`src/rtl/tx_serializer.sv`:
```
// Parallel-to-serial TX stage: loads 1/2/4 ten-bit symbols per frame and shifts them
// out LSB-first, one bit per Bit_Rate_Clk, filling with idle symbols when no frame is offered.
module tx_serializer #(
    parameter logic [9:0] IDLE_SYMBOL = 10'h17C
) (
    input  logic        Bit_Rate_Clk,
    input  logic        Rst,
    input  logic [5:0]  DataBusWidth,
    input  logic [39:0] TxSymbols,
    input  logic        TxValid,
    output logic        TxReady,
    output logic        TxSerial,
    output logic        Symbol_Start,
    output logic        Underrun
);

    typedef enum logic [0:0] {
        S_LOAD  = 1'b0,
        S_SHIFT = 1'b1
    } state_t;

    state_t      state_r;
    state_t      state_nxt_s;
    logic [5:0]  cnt_r;
    logic [5:0]  cnt_nxt_s;
    logic [5:0]  frame_len_r;
    logic [5:0]  frame_len_nxt_s;
    logic [39:0] shreg_r;
    logic [39:0] shreg_nxt_s;
    logic        tx_serial_r;
    logic        tx_serial_nxt_s;
    logic        symbol_start_r;
    logic        symbol_start_nxt_s;
    logic        underrun_r;
    logic        underrun_nxt_s;
    logic        ready_s;

    function automatic logic [5:0] decode_len(input logic [5:0] width);
        logic [5:0] len;
        case (width)
            6'd8:    len = 6'd10;
            6'd16:   len = 6'd20;
            6'd32:   len = 6'd40;
            default: len = 6'd10;
        endcase
        return len;
    endfunction

    // Ready on every edge that loads a frame: idle state, or the last bit of the current frame
    always_comb begin
        ready_s = 1'b0;
        if (state_r == S_LOAD) begin
            ready_s = 1'b1;
        end else begin
            ready_s = (cnt_r == (frame_len_r - 6'd1));
        end
    end

    // Next-state and datapath update; a load edge also emits the last bit of the old frame
    always_comb begin
        state_nxt_s        = state_r;
        cnt_nxt_s          = cnt_r;
        frame_len_nxt_s    = frame_len_r;
        shreg_nxt_s        = shreg_r;
        tx_serial_nxt_s    = tx_serial_r;
        symbol_start_nxt_s = symbol_start_r;
        underrun_nxt_s     = underrun_r;

        case (state_r)
            S_LOAD: begin
                tx_serial_nxt_s    = 1'b0;
                symbol_start_nxt_s = 1'b0;
            end
            S_SHIFT: begin
                tx_serial_nxt_s    = shreg_r[0];
                symbol_start_nxt_s = (cnt_r == 6'd0) | (cnt_r == 6'd10) |
                                     (cnt_r == 6'd20) | (cnt_r == 6'd30);
            end
            default: begin
                state_nxt_s        = S_LOAD;
                tx_serial_nxt_s    = 1'b0;
                symbol_start_nxt_s = 1'b0;
            end
        endcase

        if (ready_s) begin
            frame_len_nxt_s = decode_len(DataBusWidth);
            shreg_nxt_s     = TxValid ? TxSymbols : {4{IDLE_SYMBOL}};
            underrun_nxt_s  = underrun_r | ~TxValid;
            cnt_nxt_s       = 6'd0;
            state_nxt_s     = S_SHIFT;
        end else if (state_r == S_SHIFT) begin
            shreg_nxt_s = {1'b0, shreg_r[39:1]};
            cnt_nxt_s   = cnt_r + 6'd1;
        end else begin
            shreg_nxt_s = shreg_r;
            cnt_nxt_s   = cnt_r;
        end
    end

    // FSM state register
    always_ff @(posedge Bit_Rate_Clk or posedge Rst) begin
        if (Rst) begin
            state_r <= S_LOAD;
        end else begin
            state_r <= state_nxt_s;
        end
    end

    // Datapath and output registers; reset discards any partial frame
    always_ff @(posedge Bit_Rate_Clk or posedge Rst) begin
        if (Rst) begin
            cnt_r          <= 6'd0;
            frame_len_r    <= 6'd10;
            shreg_r        <= 40'd0;
            tx_serial_r    <= 1'b0;
            symbol_start_r <= 1'b0;
            underrun_r     <= 1'b0;
        end else begin
            cnt_r          <= cnt_nxt_s;
            frame_len_r    <= frame_len_nxt_s;
            shreg_r        <= shreg_nxt_s;
            tx_serial_r    <= tx_serial_nxt_s;
            symbol_start_r <= symbol_start_nxt_s;
            underrun_r     <= underrun_nxt_s;
        end
    end

    assign TxReady      = ready_s;
    assign TxSerial     = tx_serial_r;
    assign Symbol_Start = symbol_start_r;
    assign Underrun     = underrun_r;

endmodule
```
`config.mk`:
```
export PLATFORM = ihp-sg13g2
export DESIGN_NAME = tx_serializer
export DESIGN_NICKNAME = d
export VERILOG_FILES = /design/src/rtl/tx_serializer.sv
export SDC_FILE = /design/constraint.sdc
export NUM_CORES = 1
export LEC_CHECK = 0
export BUFFER_PORTS_ARGS = -buffer_cell sg13g2_buf_2
export CORE_MARGIN = 22
export CORE_UTILIZATION = 49
export CTS_CLUSTER_SIZE = 8
export DETAILED_ROUTE_END_ITERATION = 10
export PLACE_DENSITY = 0.77
export SYNTH_ARGS = -nofsm -noshare
export SYNTH_HDL_FRONTEND = slang
export SYNTH_SLANG_ARGS = --single-unit
```
`constraint.sdc`:
```
create_clock -name Bit_Rate_Clk -period 1.1 [get_ports Bit_Rate_Clk]
set_input_delay 0 -clock Bit_Rate_Clk [delete_from_list [all_inputs] [get_ports Bit_Rate_Clk]]
set_output_delay 0 -clock Bit_Rate_Clk [all_outputs]
set_load 0.1 [all_outputs]
```
`ihp-sg13g2_excerpts/config.mk`:
```
# Some lines of ihp-sg13g2/config.mk
# The design's config.mk overrides what is set with ?=.
export DONT_USE_CELLS += \
sg13g2_lgcp_1 \
sg13g2_sighold \
sg13g2_slgcp_1 \
sg13g2_dfrbp_2
export CORE_MARGIN ?= 17.5
export PLACE_DENSITY ?= 0.65
export MIN_ROUTING_LAYER    ?= Metal2
export MAX_ROUTING_LAYER    ?= Metal5
```
`ihp-sg13g2_excerpts/tech.lef`:
```
# Some lines of ihp-sg13g2/lef/sg13g2_tech.lef
LAYER Metal1
  TYPE ROUTING ;
  DIRECTION HORIZONTAL ;
  PITCH 0.42 ;
  WIDTH 0.16 ;
END Metal1
LAYER Metal2
  TYPE ROUTING ;
  DIRECTION VERTICAL ;
  PITCH 0.48 ;
  WIDTH 0.20 ;
END Metal2
LAYER Metal3
  TYPE ROUTING ;
  DIRECTION HORIZONTAL ;
  PITCH 0.42 ;
  WIDTH 0.20 ;
END Metal3
LAYER Metal4
  TYPE ROUTING ;
  DIRECTION VERTICAL ;
  PITCH 0.48 ;
  WIDTH 0.20 ;
END Metal4
LAYER Metal5
  TYPE ROUTING ;
  DIRECTION HORIZONTAL ;
  PITCH 0.42 ;
  WIDTH 0.20 ;
END Metal5
# Some lines of ihp-sg13g2/lef/sg13g2_stdcell.lef
SITE CoreSite
  CLASS CORE ;
  SIZE 0.48 BY 3.78 ;
END CoreSite
```
`ihp-sg13g2_excerpts/setRC.tcl`:
```
# Some lines of ihp-sg13g2/setRC.tcl
# Resistance in kohm and capacitance in pF, per um of wire. Final timing uses extracted values instead.
set_layer_rc -layer Metal2 -resistance 2.53519E-03 -capacitance 1.69121E-04
set_layer_rc -layer Metal3 -resistance 1.54329E-03 -capacitance 1.82832E-04
set_layer_rc -layer Metal4 -resistance 6.31424E-04 -capacitance 1.66454E-04
set_layer_rc -layer Metal5 -resistance 6.84051E-04 -capacitance 8.57431E-05
set_wire_rc -signal -resistance 2.07259E-03 -capacitance 1.73072E-04
set_wire_rc -clock -resistance 2.48603E-03 -capacitance 1.44812E-04
```
`ihp-sg13g2_excerpts/cells.lib`:
```
/* Parts of the Liberty data used for synthesis and timing (excerpt, values as in the source).
   Cells: for some kinds of gate, the type with the most instances after synthesis (run 1). It also
   covers part of the worst setup path after synthesis (run 1). Delay tables are given for some arcs
   of that path, cut to the rows and columns near its slews and loads. Of an arc's conditions, only
   those that set its delay on the path are kept. Other cells, attributes and tables are omitted. */
/* ihp-sg13g2/lib/sg13g2_stdcell_typ_1p20V_25C.lib */
library (sg13g2_stdcell_typ_1p20V_25C) {
  delay_model : table_lookup;
  capacitive_load_unit (1,pf);
  leakage_power_unit : "1pW";
  time_unit : "1ns";
  voltage_unit : "1V";
  nom_temperature : 25;
  nom_voltage : 1.2;
  operating_conditions (sg13g2_stdcell_typ_1p20V_25C) {
    process : 1;
    temperature : 25;
    voltage : 1.2;
  }
  lu_table_template (TIMING_DELAY_7x7ds1) {
    variable_1 : input_net_transition;
    variable_2 : total_output_net_capacitance;
  }
  cell (sg13g2_and2_1) {
    area : 9.072;
    cell_leakage_power : 137.61;
    pin (X) {
      direction : "output";
      function : "(A*B)";
    }
    pin (A) {
      direction : "input";
      capacitance : 0.00254256;
      rise_capacitance : 0.00254437;
      fall_capacitance : 0.00254074;
    }
    pin (B) {
      direction : "input";
      capacitance : 0.00253612;
      rise_capacitance : 0.0025895;
      fall_capacitance : 0.00248274;
    }
  }
  cell (sg13g2_buf_16) {
    area : 45.36;
    pin (X) {
      direction : "output";
      function : "A";
      timing () {
        related_pin : "A";
        timing_sense : positive_unate;
        timing_type : combinational;
        cell_rise (TIMING_DELAY_7x7ds1) {
          index_1 ("0.0186, 0.0966");
          index_2 ("0.001, 0.3744, 0.624");
          values ( \
            "0.0559696, 0.129942, 0.174003", \
            "0.09361, 0.168776, 0.212744" \
          );
        }
      }
    }
    pin (A) {
      direction : "input";
      capacitance : 0.0170499;
      rise_capacitance : 0.0173358;
      fall_capacitance : 0.016764;
    }
  }
  cell (sg13g2_dfrbpq_1) {
    area : 48.9888;
    cell_leakage_power : 510.516;
    pin (Q) {
      direction : "output";
      function : "IQ";
      timing () {
        related_pin : "CLK";
        timing_sense : non_unate;
        timing_type : rising_edge;
        cell_fall (TIMING_DELAY_7x7ds1) {
          index_1 ("0.0186, 0.0966, 0.174");
          index_2 ("0.001, 0.0234");
          values ( \
            "0.154285, 0.209118", \
            "0.191894, 0.246853", \
            "0.217177, 0.272107" \
          );
        }
      }
    }
    pin (CLK) {
      direction : "input";
      capacitance : 0.00276968;
      rise_capacitance : 0.00296935;
      fall_capacitance : 0.00253673;
    }
    pin (D) {
      direction : "input";
      capacitance : 0.00141962;
      rise_capacitance : 0.00140953;
      fall_capacitance : 0.00142972;
    }
    pin (RESET_B) {
      direction : "input";
      capacitance : 0.00508666;
      rise_capacitance : 0.00509659;
      fall_capacitance : 0.00507838;
    }
    ff (IQ,IQN) {
      clear : "RESET_B'";
      clocked_on : "CLK";
      next_state : "D";
    }
  }
  cell (sg13g2_mux2_1) {
    area : 18.144;
    cell_leakage_power : 246.339;
    pin (X) {
      direction : "output";
      function : "(!S*A0)+(S*A1)";
      timing () {
        related_pin : "S";
        timing_sense : negative_unate;
        timing_type : combinational;
        when : "(A0 * !A1)";
        cell_fall (TIMING_DELAY_7x7ds1) {
          index_1 ("0.0186, 0.0966");
          index_2 ("0.001, 0.0234, 0.039");
          values ( \
            "0.138607, 0.204684, 0.240811", \
            "0.171992, 0.237997, 0.274246" \
          );
        }
      }
    }
    pin (A0) {
      direction : "input";
      capacitance : 0.00278055;
      rise_capacitance : 0.00282301;
      fall_capacitance : 0.00273808;
    }
    pin (A1) {
      direction : "input";
      capacitance : 0.00288461;
      rise_capacitance : 0.0029269;
      fall_capacitance : 0.00284232;
    }
    pin (S) {
      direction : "input";
      capacitance : 0.00505031;
      rise_capacitance : 0.00509659;
      fall_capacitance : 0.00500403;
    }
  }
  cell (sg13g2_nand2b_1) {
    area : 9.072;
    cell_leakage_power : 128.618;
    pin (Y) {
      direction : "output";
      function : "!(!A_N*B)";
    }
    pin (A_N) {
      direction : "input";
      capacitance : 0.00224218;
      rise_capacitance : 0.0022721;
      fall_capacitance : 0.00221226;
    }
    pin (B) {
      direction : "input";
      capacitance : 0.00302537;
      rise_capacitance : 0.00314371;
      fall_capacitance : 0.00290704;
    }
  }
  cell (sg13g2_nand3_1) {
    area : 9.072;
    pin (Y) {
      direction : "output";
      function : "!(A*B*C)";
      timing () {
        related_pin : "B";
        timing_sense : negative_unate;
        timing_type : combinational;
        cell_fall (TIMING_DELAY_7x7ds1) {
          index_1 ("0.0186, 0.0966");
          index_2 ("0.001, 0.0234");
          values ( \
            "0.0533148, 0.188643", \
            "0.0793009, 0.223065" \
          );
        }
      }
    }
    pin (A) {
      direction : "input";
      capacitance : 0.00287977;
      rise_capacitance : 0.00291574;
      fall_capacitance : 0.0028438;
    }
    pin (B) {
      direction : "input";
      capacitance : 0.00300949;
      rise_capacitance : 0.00311491;
      fall_capacitance : 0.00290407;
    }
    pin (C) {
      direction : "input";
      capacitance : 0.00297917;
      rise_capacitance : 0.00310025;
      fall_capacitance : 0.00285809;
    }
  }
  cell (sg13g2_o21ai_1) {
    area : 9.072;
    pin (Y) {
      direction : "output";
      function : "!((A1+A2)*B1)";
      timing () {
        related_pin : "A1";
        timing_sense : negative_unate;
        timing_type : combinational;
        cell_rise (TIMING_DELAY_7x7ds1) {
          index_1 ("0.0186, 0.0966, 0.174");
          index_2 ("0.001, 0.0234");
          values ( \
            "0.0668415, 0.223627", \
            "0.0953483, 0.256032", \
            "0.113884, 0.283765" \
          );
        }
      }
    }
    pin (A1) {
      direction : "input";
      capacitance : 0.00337155;
      rise_capacitance : 0.00346418;
      fall_capacitance : 0.00327892;
    }
    pin (A2) {
      direction : "input";
      capacitance : 0.0033406;
      rise_capacitance : 0.00352754;
      fall_capacitance : 0.00315366;
    }
    pin (B1) {
      direction : "input";
      capacitance : 0.00320963;
      rise_capacitance : 0.00329962;
      fall_capacitance : 0.00311964;
    }
  }
}
```
Yosys cells after proc, flatten, opt, wreduce, memory -nomap -nowiden
Cells that the tools add are included.
W data, S select, Z words.
- flip-flop bits (word level): 56
- latch bits: 0
- memory bits (writable): 0
- memory bits (read-only): 0
- bits of input ports: 49
- output and inout port bits: 4
- logic and storage cells: 32
- memories: 0
- add/subtract/negate cells: 2
- multipliers: 0
- div/mod/pow operators: 0
- $lt $le $gt $ge: 0
- equal/unequal tests: 6
- shift operators: 0
- muxes and demuxes: 9
- bitwise operators: 6
- reductions and logical operators: 2
- operators with widths (cell ; number):
    $mux W40 ; 3
    $eq A6 B5 Y1 const B ; 3
    $mux W6 ; 2
    $pmux W6 S2 ; 1
    $add A6 B1 Y6 const B ; 1
    $eq A6 B4 Y1 const B ; 1
    $eq A6 B6 Y1 ; 1
    $eq A6 B6 Y1 const B ; 1
    $logic_not A6 Y1 ; 1
    $sub A6 B1 Y6 const B ; 1
    $or A1 B1 Y1 ; 4
    $pmux W1 S2 ; 2
    $not A1 Y1 ; 2
    $reduce_bool A2 Y1 ; 1
    $mux W1 ; 1

Depth between registers and ports, before layout
Gate-level depths: netlist (run 1).
- depth in word-level cells: 5
- mapped depth: 7
- mapped depth without buffers: 5

Worst setup path before layout (run 1)
OpenSTA, ideal clock, no wires.
- kind: reg-to-reg
- start point: register cnt_r[2]
- end point: register frame_len_r[4]
- library setup time: 122 ps
- data arrival time: 1049 ps
- data required time: 978 ps
- setup slack: -71 ps
- cell stages (with the launch flop): 8
- path buffers: 2
- period minus slack after synthesis: 1171 ps
- path through: dfrbpq_1 -> xnor2_1 -> mux2_1 -> nand3_1 -> o21ai_1 -> buf_8 -> buf_16 -> mux2_1
- longest elaborated chain between the ends: 2
- RTL lines (item ; RTL line ; RTL):
    start, declared ; 24 ; logic [5:0] cnt_r;
    start signal, assigned ; 120 ; cnt_r <= cnt_nxt_s;
    $eq A6 B6 Y1 ; 55 ; ready_s = (cnt_r == (frame_len_r - 6'd1));
    $mux W1 ; 52 ; if (state_r == S_LOAD) begin
    via TxReady ; 11 ; output logic TxReady,
    end signal, assigned ; 121 ; frame_len_r <= frame_len_nxt_s;
    end, declared ; 26 ; logic [5:0] frame_len_r;
The timed path passes the listed nets, and every way through them passes these cells.
A chain may end at the register's enable or synchronous reset.

Final worst setup path (run 1)
- start point: register cnt_r[5]
- end point: output port TxReady
- longest elaborated chain between the ends: 2
- RTL lines (item ; RTL line):
    $eq A6 B6 Y1 ; 55
    $mux W1 ; 52
    end, declared ; 11
Every way passes these cells.

Cells and area after synthesis (run 1), for the excerpt's cell types
- instances and area (cell ; number ; area (sq um)):
    dfrbpq_1 ; 54 ; 2645.4
    mux2_1 ; 43 ; 780.2
    nand2b_1 ; 27 ; 244.9
    and2_1 ; 17 ; 154.2
    buf_16 ; 5 ; 226.8
    nand3_1 ; 2 ; 18.1
    o21ai_1 ; 1 ; 9.1
    other types (18) ; 46 ; 477.2
    all cells ; 195 ; 4556.0

Slew, load and delay along the worst setup path after synthesis (run 1)
OpenSTA, ideal clock, no wires.
- kind: reg-to-reg
- launch clock arrival: 0.0000 ns
- arcs (cell ; timing arc ; transitions ; input slew (ns) ; load capacitance (pF) ; arc delay (ns) ; output arrival (ns)):
    dfrbpq_1 ; CLK to Q ; rise to fall ; 0.0000 ; 0.0215 ; 0.1956 ; 0.1956
    xnor2_1 ; B to Y ; fall to fall ; 0.0734 ; 0.0050 ; 0.1110 ; 0.3066
    mux2_1 ; S to X ; fall to rise ; 0.0535 ; 0.0031 ; 0.1370 ; 0.4436
    nand3_1 ; B to Y ; rise to fall ; 0.0335 ; 0.0033 ; 0.0722 ; 0.5158
    o21ai_1 ; A1 to Y ; fall to rise ; 0.0643 ; 0.0087 ; 0.1383 ; 0.6541
    buf_8 ; A to X ; rise to rise ; 0.1274 ; 0.0918 ; 0.1399 ; 0.7940
    buf_16 ; A to X ; rise to rise ; 0.0616 ; 0.1307 ; 0.1026 ; 0.8966
    mux2_1 ; S to X ; rise to fall ; 0.0475 ; 0.0014 ; 0.1522 ; 1.0489
- data arrival time: 1.0489 ns
- data required time: 0.9782 ns
- setup slack: -0.0707 ns

==> impl_metrics.ini, run 1 <==
[run_status]
status = finished with violations
violations = setup timing

[routing]
drt_iter0_markers = 102
drc = 0
vias_per_cell = 5.28
wirelength_mm = 7.28
wl_per_cell_um = 23.9
drtAntennaViolNets = 0
vias = 1610
drt-pass1-iter-count = 4

[setup_path]
worstSetupPathType = flip-flop to output port
cp-end-kind = output port
worstReg2RegEnd = shreg_r[5]
cp-start-kind = flip-flop
crit_arrival_ps = 1320
rrSetupSlack_ps = -220
crit_required_ps = 1100
ff2ff_path_depth = 7
r2r-start = cnt_r[5]
crit_path_max_fanout = 3

[cells_and_area]
design_area_um2 = 5720
drive_gt1_frac = 0.295
nNetsFinal = 349
fillerInstances = 460
n_antenna_cell = 0
final_cells = 305
synthToLayoutAreaGrowth_pct = 25.4
layout_common_cells = 55 x buf_2, 48 x dfrbpq_1, 43 x mux2_1
mostFrequentLayoutCell = buf_2

[clock_tree]
cts.reportedPaths.clkPinSlew_ps = 50
cts_tree = done
clkSinkCount = 54
numCtsBuffers = 9
cts_root_buffer = buf_4
h-tree-depth = 3
cts_buffer_depth = 2
worstSkewPairLatency_ps = 230

[pwr]
switchingPower_uw = 608
seqPwrFrac = 0.699
p_leak_uw = 0.252
switching_share = 0.151
p_comb_frac = 0.112
internal-power_uw = 3420
p_per_area_nw_per_um2 = 705
clkPwrFrac = 0.189
ir_drop_uv = 5030

[grt]
grt_usage = 0.0516
grt_max_degree = 9
grt_pass1_vias = 1737
overflow = 0
grt_pass1_wl_mm = 11.1
antenna_found_initial = 0

[floorplan]
n_tap_cell = 0
dieHeight_um = 140
core_um2 = 9070
chipWidth_um = 140
io_pins = 53
die_area_um2 = 19700
rows = 25
start_util = 0.502

[placed_design]
finalWeightedCongestion = 0.494
portBuffers = 52
hpwl_mm = 5.59
placed_area_um2 = 5180
place_inst = 279

[timing]
finalMaxSlewViolations = 0
finalCriticalPeriod_ps = 1320
hold_viol = 0
rsz0062_at_grt = yes
drv_fanout = 0
max_freq_ghz = 0.757
relSlewSlack = 0.914
tightestPinTransition_ps = 217
setup_ws_ps = -221
skew_ps = 8.13
setup_violations = 51
finalCritPeriodShare = 1.20

[min_path]
hp-class = input pin to asynchronous set/reset pin

[synthesis]
syn_avg_cell_area_um2 = 23.4
ys_ff_latch = 54
ys_seq_area_frac = 0.581
synth_cell_types = 25
yosys_warnings = 1
synth_fp_nets = 244
netlist_instances = 195
syn_area_um2 = 4560

[flow_run]
cap_violations = 0
==> Yosys cell counts (all sizes together) <==
cell / count / share of area
a221oi: 1 / 0.0032
nand2b: 27 / 0.054
o21ai: 1 / 0.0020
dfrbpq: 54 / 0.58
nand4: 1 / 0.0024
nor2: 11 / 0.018
xor2: 4 / 0.013
nand2: 3 / 0.0048
or4: 1 / 0.0032
and2: 17 / 0.034
nor2b: 1 / 0.0020
nand3: 2 / 0.0040
and3: 1 / 0.0028
a21o: 1 / 0.0028
buf: 11 / 0.063
nor3: 1 / 0.0020
xnor2: 7 / 0.022
tiehi: 1 / 0.0016
mux2: 44 / 0.18
inv: 3 / 0.0036
a21oi: 2 / 0.0040
nor4: 1 / 0.0024
==> worst max-delay path, cell delays in order, from the launching register on <==
cell and delay [ps]:
dfrbpq_2 200, xor2_1 200, nor2_2 60, a221oi_1 140, o21ai_1 130, buf_2 120, buf_8 80, buf_8 70
buf_16 80
==> logic make-up (layout without fill, tap and decap cells) <==
kind of cell | count (synthesis) | in the layout | share of synthesized area
and+or+nand+nor | 66 | 66 | 0.129
xor gates and xnor gates | 11 | 11 | 0.0350
AOI/OAI and AO/OA | 5 | 5 | 0.0119
other | 1 | 1 | 0.00159
DFF | 54 | 54 | 0.581
muxes | 44 | 44 | 0.176
buffers and inverters | 14 | 124 | 0.0665
==> metal layers <==
layer,wire length (um),share of wire,global-route usage
Metal5,0,0,0
Metal2,4210,0.58,0.135
Metal4,85,0.012,0
Metal3,2980,0.41,0.0788
==> repair_timing <==
action	CTS	global route
gates resized for setup	20	9
endpoints found under the hold margin	1	0
endpoints found under the setup margin	51	51
pin swaps	5	4
gates cloned	0	0
setup buffers	7	2
hold buffers	1	0
==> worst max path at each step <==
stage,start,endpoint,slack (ps),cells past startpoint
global placement,frame_len_r[3],shreg_r[36],-150,7
finish,cnt_r[5],TxReady,-220,8
CTS,cnt_r[2],shreg_r[30],-210,8
floorplan,cnt_r[2],frame_len_r[4],-40,7
global route,cnt_r[5],TxReady,-320,8
detailed placement,frame_len_r[1],shreg_r[35],-210,7
==> power groups by stage <==
| stage | Sequential [uW] | Clock, uW | Combinational (uW) |
|---|---|---|---|
| floorplan | 2860 | 0 | 263 |
| global placement | 2850 | 0 | 377 |
| detailed placement | 2850 | 0 | 387 |
| CTS | 2820 | 789 | 442 |
| global route | 2820 | 846 | 484 |
| finish | 2820 | 762 | 452 |
==> metrics by stage <==
| stage | util | hold WS (ps) | TNS (ps) | power, uW | worst slack [ps] |
|---|---|---|---|---|---|
| after detailed placement | 0.571 | 184 | -9000 | 3230 | -212 |
| final | 0.630 | 19.6 | -9650 | 4030 | -221 |
| after floorplan | - | 98.9 | -760 | 3120 | -41.1 |
| after CTS | 0.622 | 7.79 | -8140 | 4050 | -205 |
| after global routing | 0.630 | 4.67 | -14170 | 4150 | -323 |
| after global placement | 0.571 | 173 | -6170 | 3220 | -153 |
==> flip-flops by register name, indices dropped and copies added (netlist names) <==
name,cells
Symbol_Start,1
TxSerial,1
Underrun,1
cnt_r,6
frame_len_r,4
shreg_r,40
state_r,1
==> cell type report <==
| class | instances | area, um2 | share of cell area |
|---|---|---|---|
| inverter | 3 | 18.1 | 0.00317 |
| tie | 1 | 7.26 | 0.00127 |
| clock inverter | 2 | 10.9 | 0.00190 |
| multi-input combinational | 126 | 1610 | 0.283 |
| sequential | 54 | 2660 | 0.465 |
| timing repair buffer | 105 | 1240 | 0.217 |
| clock buffer | 14 | 167 | 0.0292 |
No activity file was read; power rests on OpenSTA's default activity.
==> inputs of run 2 (changes only) <==
==> constraint.sdc (replaced) <==
create_clock -name Bit_Rate_Clk -period 1.1 [get_ports Bit_Rate_Clk]
set_input_delay 0 -clock Bit_Rate_Clk [delete_from_list [all_inputs] [get_ports Bit_Rate_Clk]]
set_output_delay 0 -clock Bit_Rate_Clk [all_outputs]
set_load 0.005 [all_outputs]
==> impl_metrics.ini, run 2 (synthesis results as in run 1) <==
[routing]
drtAntennaViolNets = 0
drt_iter0_markers = 86
vias_per_cell = 5.41
wirelength_mm = 7.61
wl_per_cell_um = 25.0
drt-pass1-iter-count = 4
drc = 0
drt-metal2-wl_mm = 4.42
vias = 1646
dr_wl_metal3_mm = 3.11
wl_metal4_um = 87
highest_layer = Metal4

[timing]
finalMaxSlewViolations = 0
max_freq_ghz = 0.779
tightestPinTransition_ps = 224
drv_fanout = 0
relSlewSlack = 0.911
finalCritPeriodShare = 1.17
finalCriticalPeriod_ps = 1280
skew_ps = 3.93
hold_viol = 0
setup_ws_ps = -183
rsz0062_at_grt = yes
setup_violations = 51
finalSetupTns_ps = -6510

[grt]
antenna_found_initial = 0
grt_max_degree = 9
overflow = 0
grt_pass1_wl_mm = 11.6
grt_pass1_vias = 1775
grt_usage = 0.0539

[placed_design]
hpwl_mm = 5.58
finalWeightedCongestion = 0.492
place_inst = 277
placed_area_um2 = 5180
portBuffers = 52

[floorplan]
chipWidth_um = 140
core_um2 = 9070
rows = 25
n_tap_cell = 0
die_area_um2 = 19700
start_util = 0.502
io_pins = 53
dieHeight_um = 140

[clock_tree]
clkSinkCount = 54
h-tree-depth = 3
cts_tree = done
worstSkewPairLatency_ps = 230
cts_buffer_depth = 2
cts_root_buffer = buf_4
cts.reportedPaths.clkPinSlew_ps = 50
numCtsBuffers = 9

[setup_path]
cp-start-kind = flip-flop
crit_required_ps = 1220
cp-end-kind = flip-flop
worstSetupPathType = flip-flop to flip-flop
crit_arrival_ps = 1400
crit_path_max_fanout = 6

[cells_and_area]
largest_reg_flops = 40
fillerInstances = 434
largestRegisters = shreg_r x40, cnt_r x6, frame_len_r x4
drive_gt1_frac = 0.319
final_cells = 304
mostFrequentLayoutCell = buf_2
synthToLayoutAreaGrowth_pct = 25.8
top_register = shreg_r
layout_common_cells = 61 x buf_2, 48 x dfrbpq_1, 43 x mux2_1
nNetsFinal = 353
design_area_um2 = 5730
n_antenna_cell = 0

[pwr]
p_per_area_nw_per_um2 = 691
ir_drop_uv = 6980
clkPwrFrac = 0.180
switching_share = 0.149
p_leak_uw = 0.256
p_comb_frac = 0.109
p_total_uw = 3960
switchingPower_uw = 588
seqPwrFrac = 0.711
internal-power_uw = 3370

[run_status]
status = finished with violations
violations = setup timing

[min_path]
hp-class = input pin to flip-flop

[flow_run]
cap_violations = 0
==> run 2: critical path, stage by stage (launching register included) <==
cell	delay, ps
dfrbpq_2	200
nand2b_2	130
nor4_2	140
a221oi_1	70
o21ai_1	110
buf_2	130
buf_8	90
buf_16	70
buf_2	80
mux2_1	160
==> run 2: per-stage QoR <==
step / hold WS, ps / worst slack [ps] / util
global placement: 167 / -164 / 0.571
finish: 15.3 / -183 / 0.632
global route: -5.31 / -226 / 0.632
CTS: 5.03 / -169 / 0.609
detailed placement: 166 / -229 / 0.571
floorplan: 95.5 / -17.0 / -
==> run 2: power groups by stage <==
stage | logic [uW] | clock network (uW) | registers [uW]
after floorplan | 256 | 0 | 2840
after global placement | 354 | 0 | 2850
after detailed placement | 361 | 0 | 2850
after CTS | 396 | 728 | 2820
after global routing | 461 | 804 | 2820
final | 430 | 713 | 2820
==> run 2: worst paths after layout <==
check,end,from,depth (start not counted),slack (ps)
max,shreg_r[36],frame_len_r[4],9,-180
min,shreg_r[26],TxSymbols[26],3,20
max reg2reg,shreg_r[36],frame_len_r[4],9,-180
min reg2reg,TxSerial,shreg_r[0],1,280
max in group asynchronous,shreg_r[15],Rst,4,680
min in group asynchronous,shreg_r[32],Rst,2,30
==> run 2: final cells by class <==
type / count / area [um2] / area share
flip-flops and latches: 54 / 2660 / 0.463
multi-input cells: 126 / 1630 / 0.285
repair buffers: 109 / 1280 / 0.223
clock buffers: 9 / 131 / 0.0228
inverters: 3 / 18.1 / 0.00317
clock inverters: 2 / 10.9 / 0.00190
tie cells: 1 / 7.26 / 0.00127
==> run 2: per-layer routing <==
layer,global-route usage,vias to the layer above
Metal2,0.146,725
Metal1,-,908
Metal5,0,-
Metal3,0.0786,13
Metal4,0,0
==> run 2: what timing repair did <==
action	4_1_cts	5_1_grt
setup buffers	6	4
hold endpoints to repair	1	5
setup endpoints to repair	51	51
hold buffers	1	5
pin swaps	6	4
gates resized for setup	10	14
==> inputs of run 3 (changes only) <==
- PLACE_DENSITY: 0.77 -> 0.76
- SKIP_LAST_GASP: not set -> 1
==> impl_metrics.ini, run 3 (synthesis results as in run 1) <==
[setup_path]
critPathMaxStageDelay_ps = 200
critical-path-slowest-cell = dfrbpq_2
critical_path.cell_chain = nand2b_2 > nor4_2 > a221oi_1 > o21ai_1 > buf_4 > buf_1 > mux2_2
worstSetupPathType = flip-flop to flip-flop
worst-path-buf-inv = 2
cp-start-kind = flip-flop
crit_arrival_ps = 1350
crit_required_ps = 1210
crit_path_max_fanout = 5
cp-end-kind = flip-flop
path_delay_family = buffers and inverters

[routing]
drtAntennaViolNets = 0
vias_per_cell = 5.22
wl_per_cell_um = 22.8
vias = 1541
drc = 0
drt-pass1-iter-count = 4
wirelength_mm = 6.73
drt_iter0_markers = 48

[cells_and_area]
top_register = shreg_r
largest_reg_flops = 40
synthToLayoutAreaGrowth_pct = 19.5
drive_gt1_frac = 0.298
mostFrequentLayoutCell = buf_2
largestRegisters = shreg_r x40, cnt_r x6, frame_len_r x4
seqCellArea_um2 = 2660
fillerInstances = 477
nNetsFinal = 344
multi_input_area_um2 = 1620
n_antenna_cell = 0
layout_common_cells = 59 x buf_2, 48 x dfrbpq_1, 43 x mux2_1
final_util = 0.600

[pwr]
p_per_area_nw_per_um2 = 710
p_total_uw = 3870
ir_drop_uv = 3640
p_leak_uw = 0.262

[floorplan]
rows = 25
n_tap_cell = 0
dieHeight_um = 140
core_um2 = 9070
chipWidth_um = 140
io_pins = 53
die_area_um2 = 19700
start_util = 0.502

[grt]
grt_usage = 0.0488
antenna_found_initial = 0
grt_pass1_wl_mm = 10.5
overflow = 0
grt_pass1_vias = 1679
grt_max_degree = 9

[clock_tree]
cts_root_buffer = buf_4
numCtsBuffers = 9
worstSkewPairLatency_ps = 220
cts_buffer_depth = 2
cts_tree = done
cts.reportedPaths.clkPinSlew_ps = 50
clkSinkCount = 54
h-tree-depth = 3

[timing]
finalCritPeriodShare = 1.13
finalMaxSlewViolations = 0
finalSetupTns_ps = -5210
setup_ws_ps = -146
holdWs_ps = 22.8
tightestPinTransition_ps = 240
hold_viol = 0
rsz0062_at_grt = yes
finalCriticalPeriod_ps = 1250
skew_ps = 4.88
drv_fanout = 0
max_freq_ghz = 0.802
relSlewSlack = 0.904
setup_violations = 51

[run_status]
violations = setup timing
status = finished with violations

[placed_design]
portBuffers = 52
finalWeightedCongestion = 0.500
pre_cts_ws_ps = -142
hpwl_mm = 5.40

[min_path]
hp-class = input pin to flip-flop

[flow_run]
cap_violations = 0
-- run 3: worst register-to-register path, stage by stage (launching register included) --
cell and delay (ps):
dfrbpq_2 200, nand2b_2 120, nor4_2 120, a221oi_1 70, o21ai_1 170, buf_4 160, buf_1 110, mux2_2 180
-- run 3: power breakdown --
group          switching, uW  internal, uW  total, uW
registers               33.1          2780       2820
clock network            375           307        682
logic                    130           241        371
total                    538          3330       3870
-- run 3: area by class of cell --
| cell class | instances | area share |
|---|---|---|
| inverters | 3 | 0.00333 |
| multi-input cells | 126 | 0.298 |
| clock buffers | 9 | 0.0240 |
| clock inverters | 2 | 0.00200 |
| tie cells | 1 | 0.00133 |
| flip-flops and latches | 54 | 0.488 |
| repair buffers | 100 | 0.184 |
-- run 3: what timing repair did --
| item | in CTS | in global routing |
|---|---|---|
| endpoints found under the hold margin | 1 | 0 |
| pin swaps | 6 | 2 |
| hold buffers | 1 | 0 |
| setup endpoints to repair | 50 | 51 |
| gates cloned | 0 | 0 |
| setup buffers | 4 | 2 |
| resized for setup | 7 | 7 |
-- run 3: routing by layer --
layer | wire, um | global-route usage
Metal4 | 39 | 0.000715
Metal2 | 3790 | 0.122
Metal5 | 0 | 0
Metal3 | 2900 | 0.0782
-- run 3: final timing paths --
kind                                startpoint  cells past startpoint              to  slack (ps)
worst max-delay path            frame_len_r[4]                      7  frame_len_r[3]        -150
worst min-delay path             TxSymbols[38]                      3     shreg_r[38]          20
worst max register to register  frame_len_r[4]                      7  frame_len_r[3]        -150
worst min register to register      shreg_r[0]                      1        TxSerial         270
max in group asynchronous                  Rst                      4      shreg_r[8]         680
min in group asynchronous                  Rst                      2     shreg_r[16]          40
-- run 3: stage by stage --
stage / cells / area (um2)
after CTS: 294 / 5370
after global routing: 295 / 5450
final: 295 / 5450
after floorplan: 195 / 4570
after detailed placement: 278 / 5170
after global placement: 278 / 5170
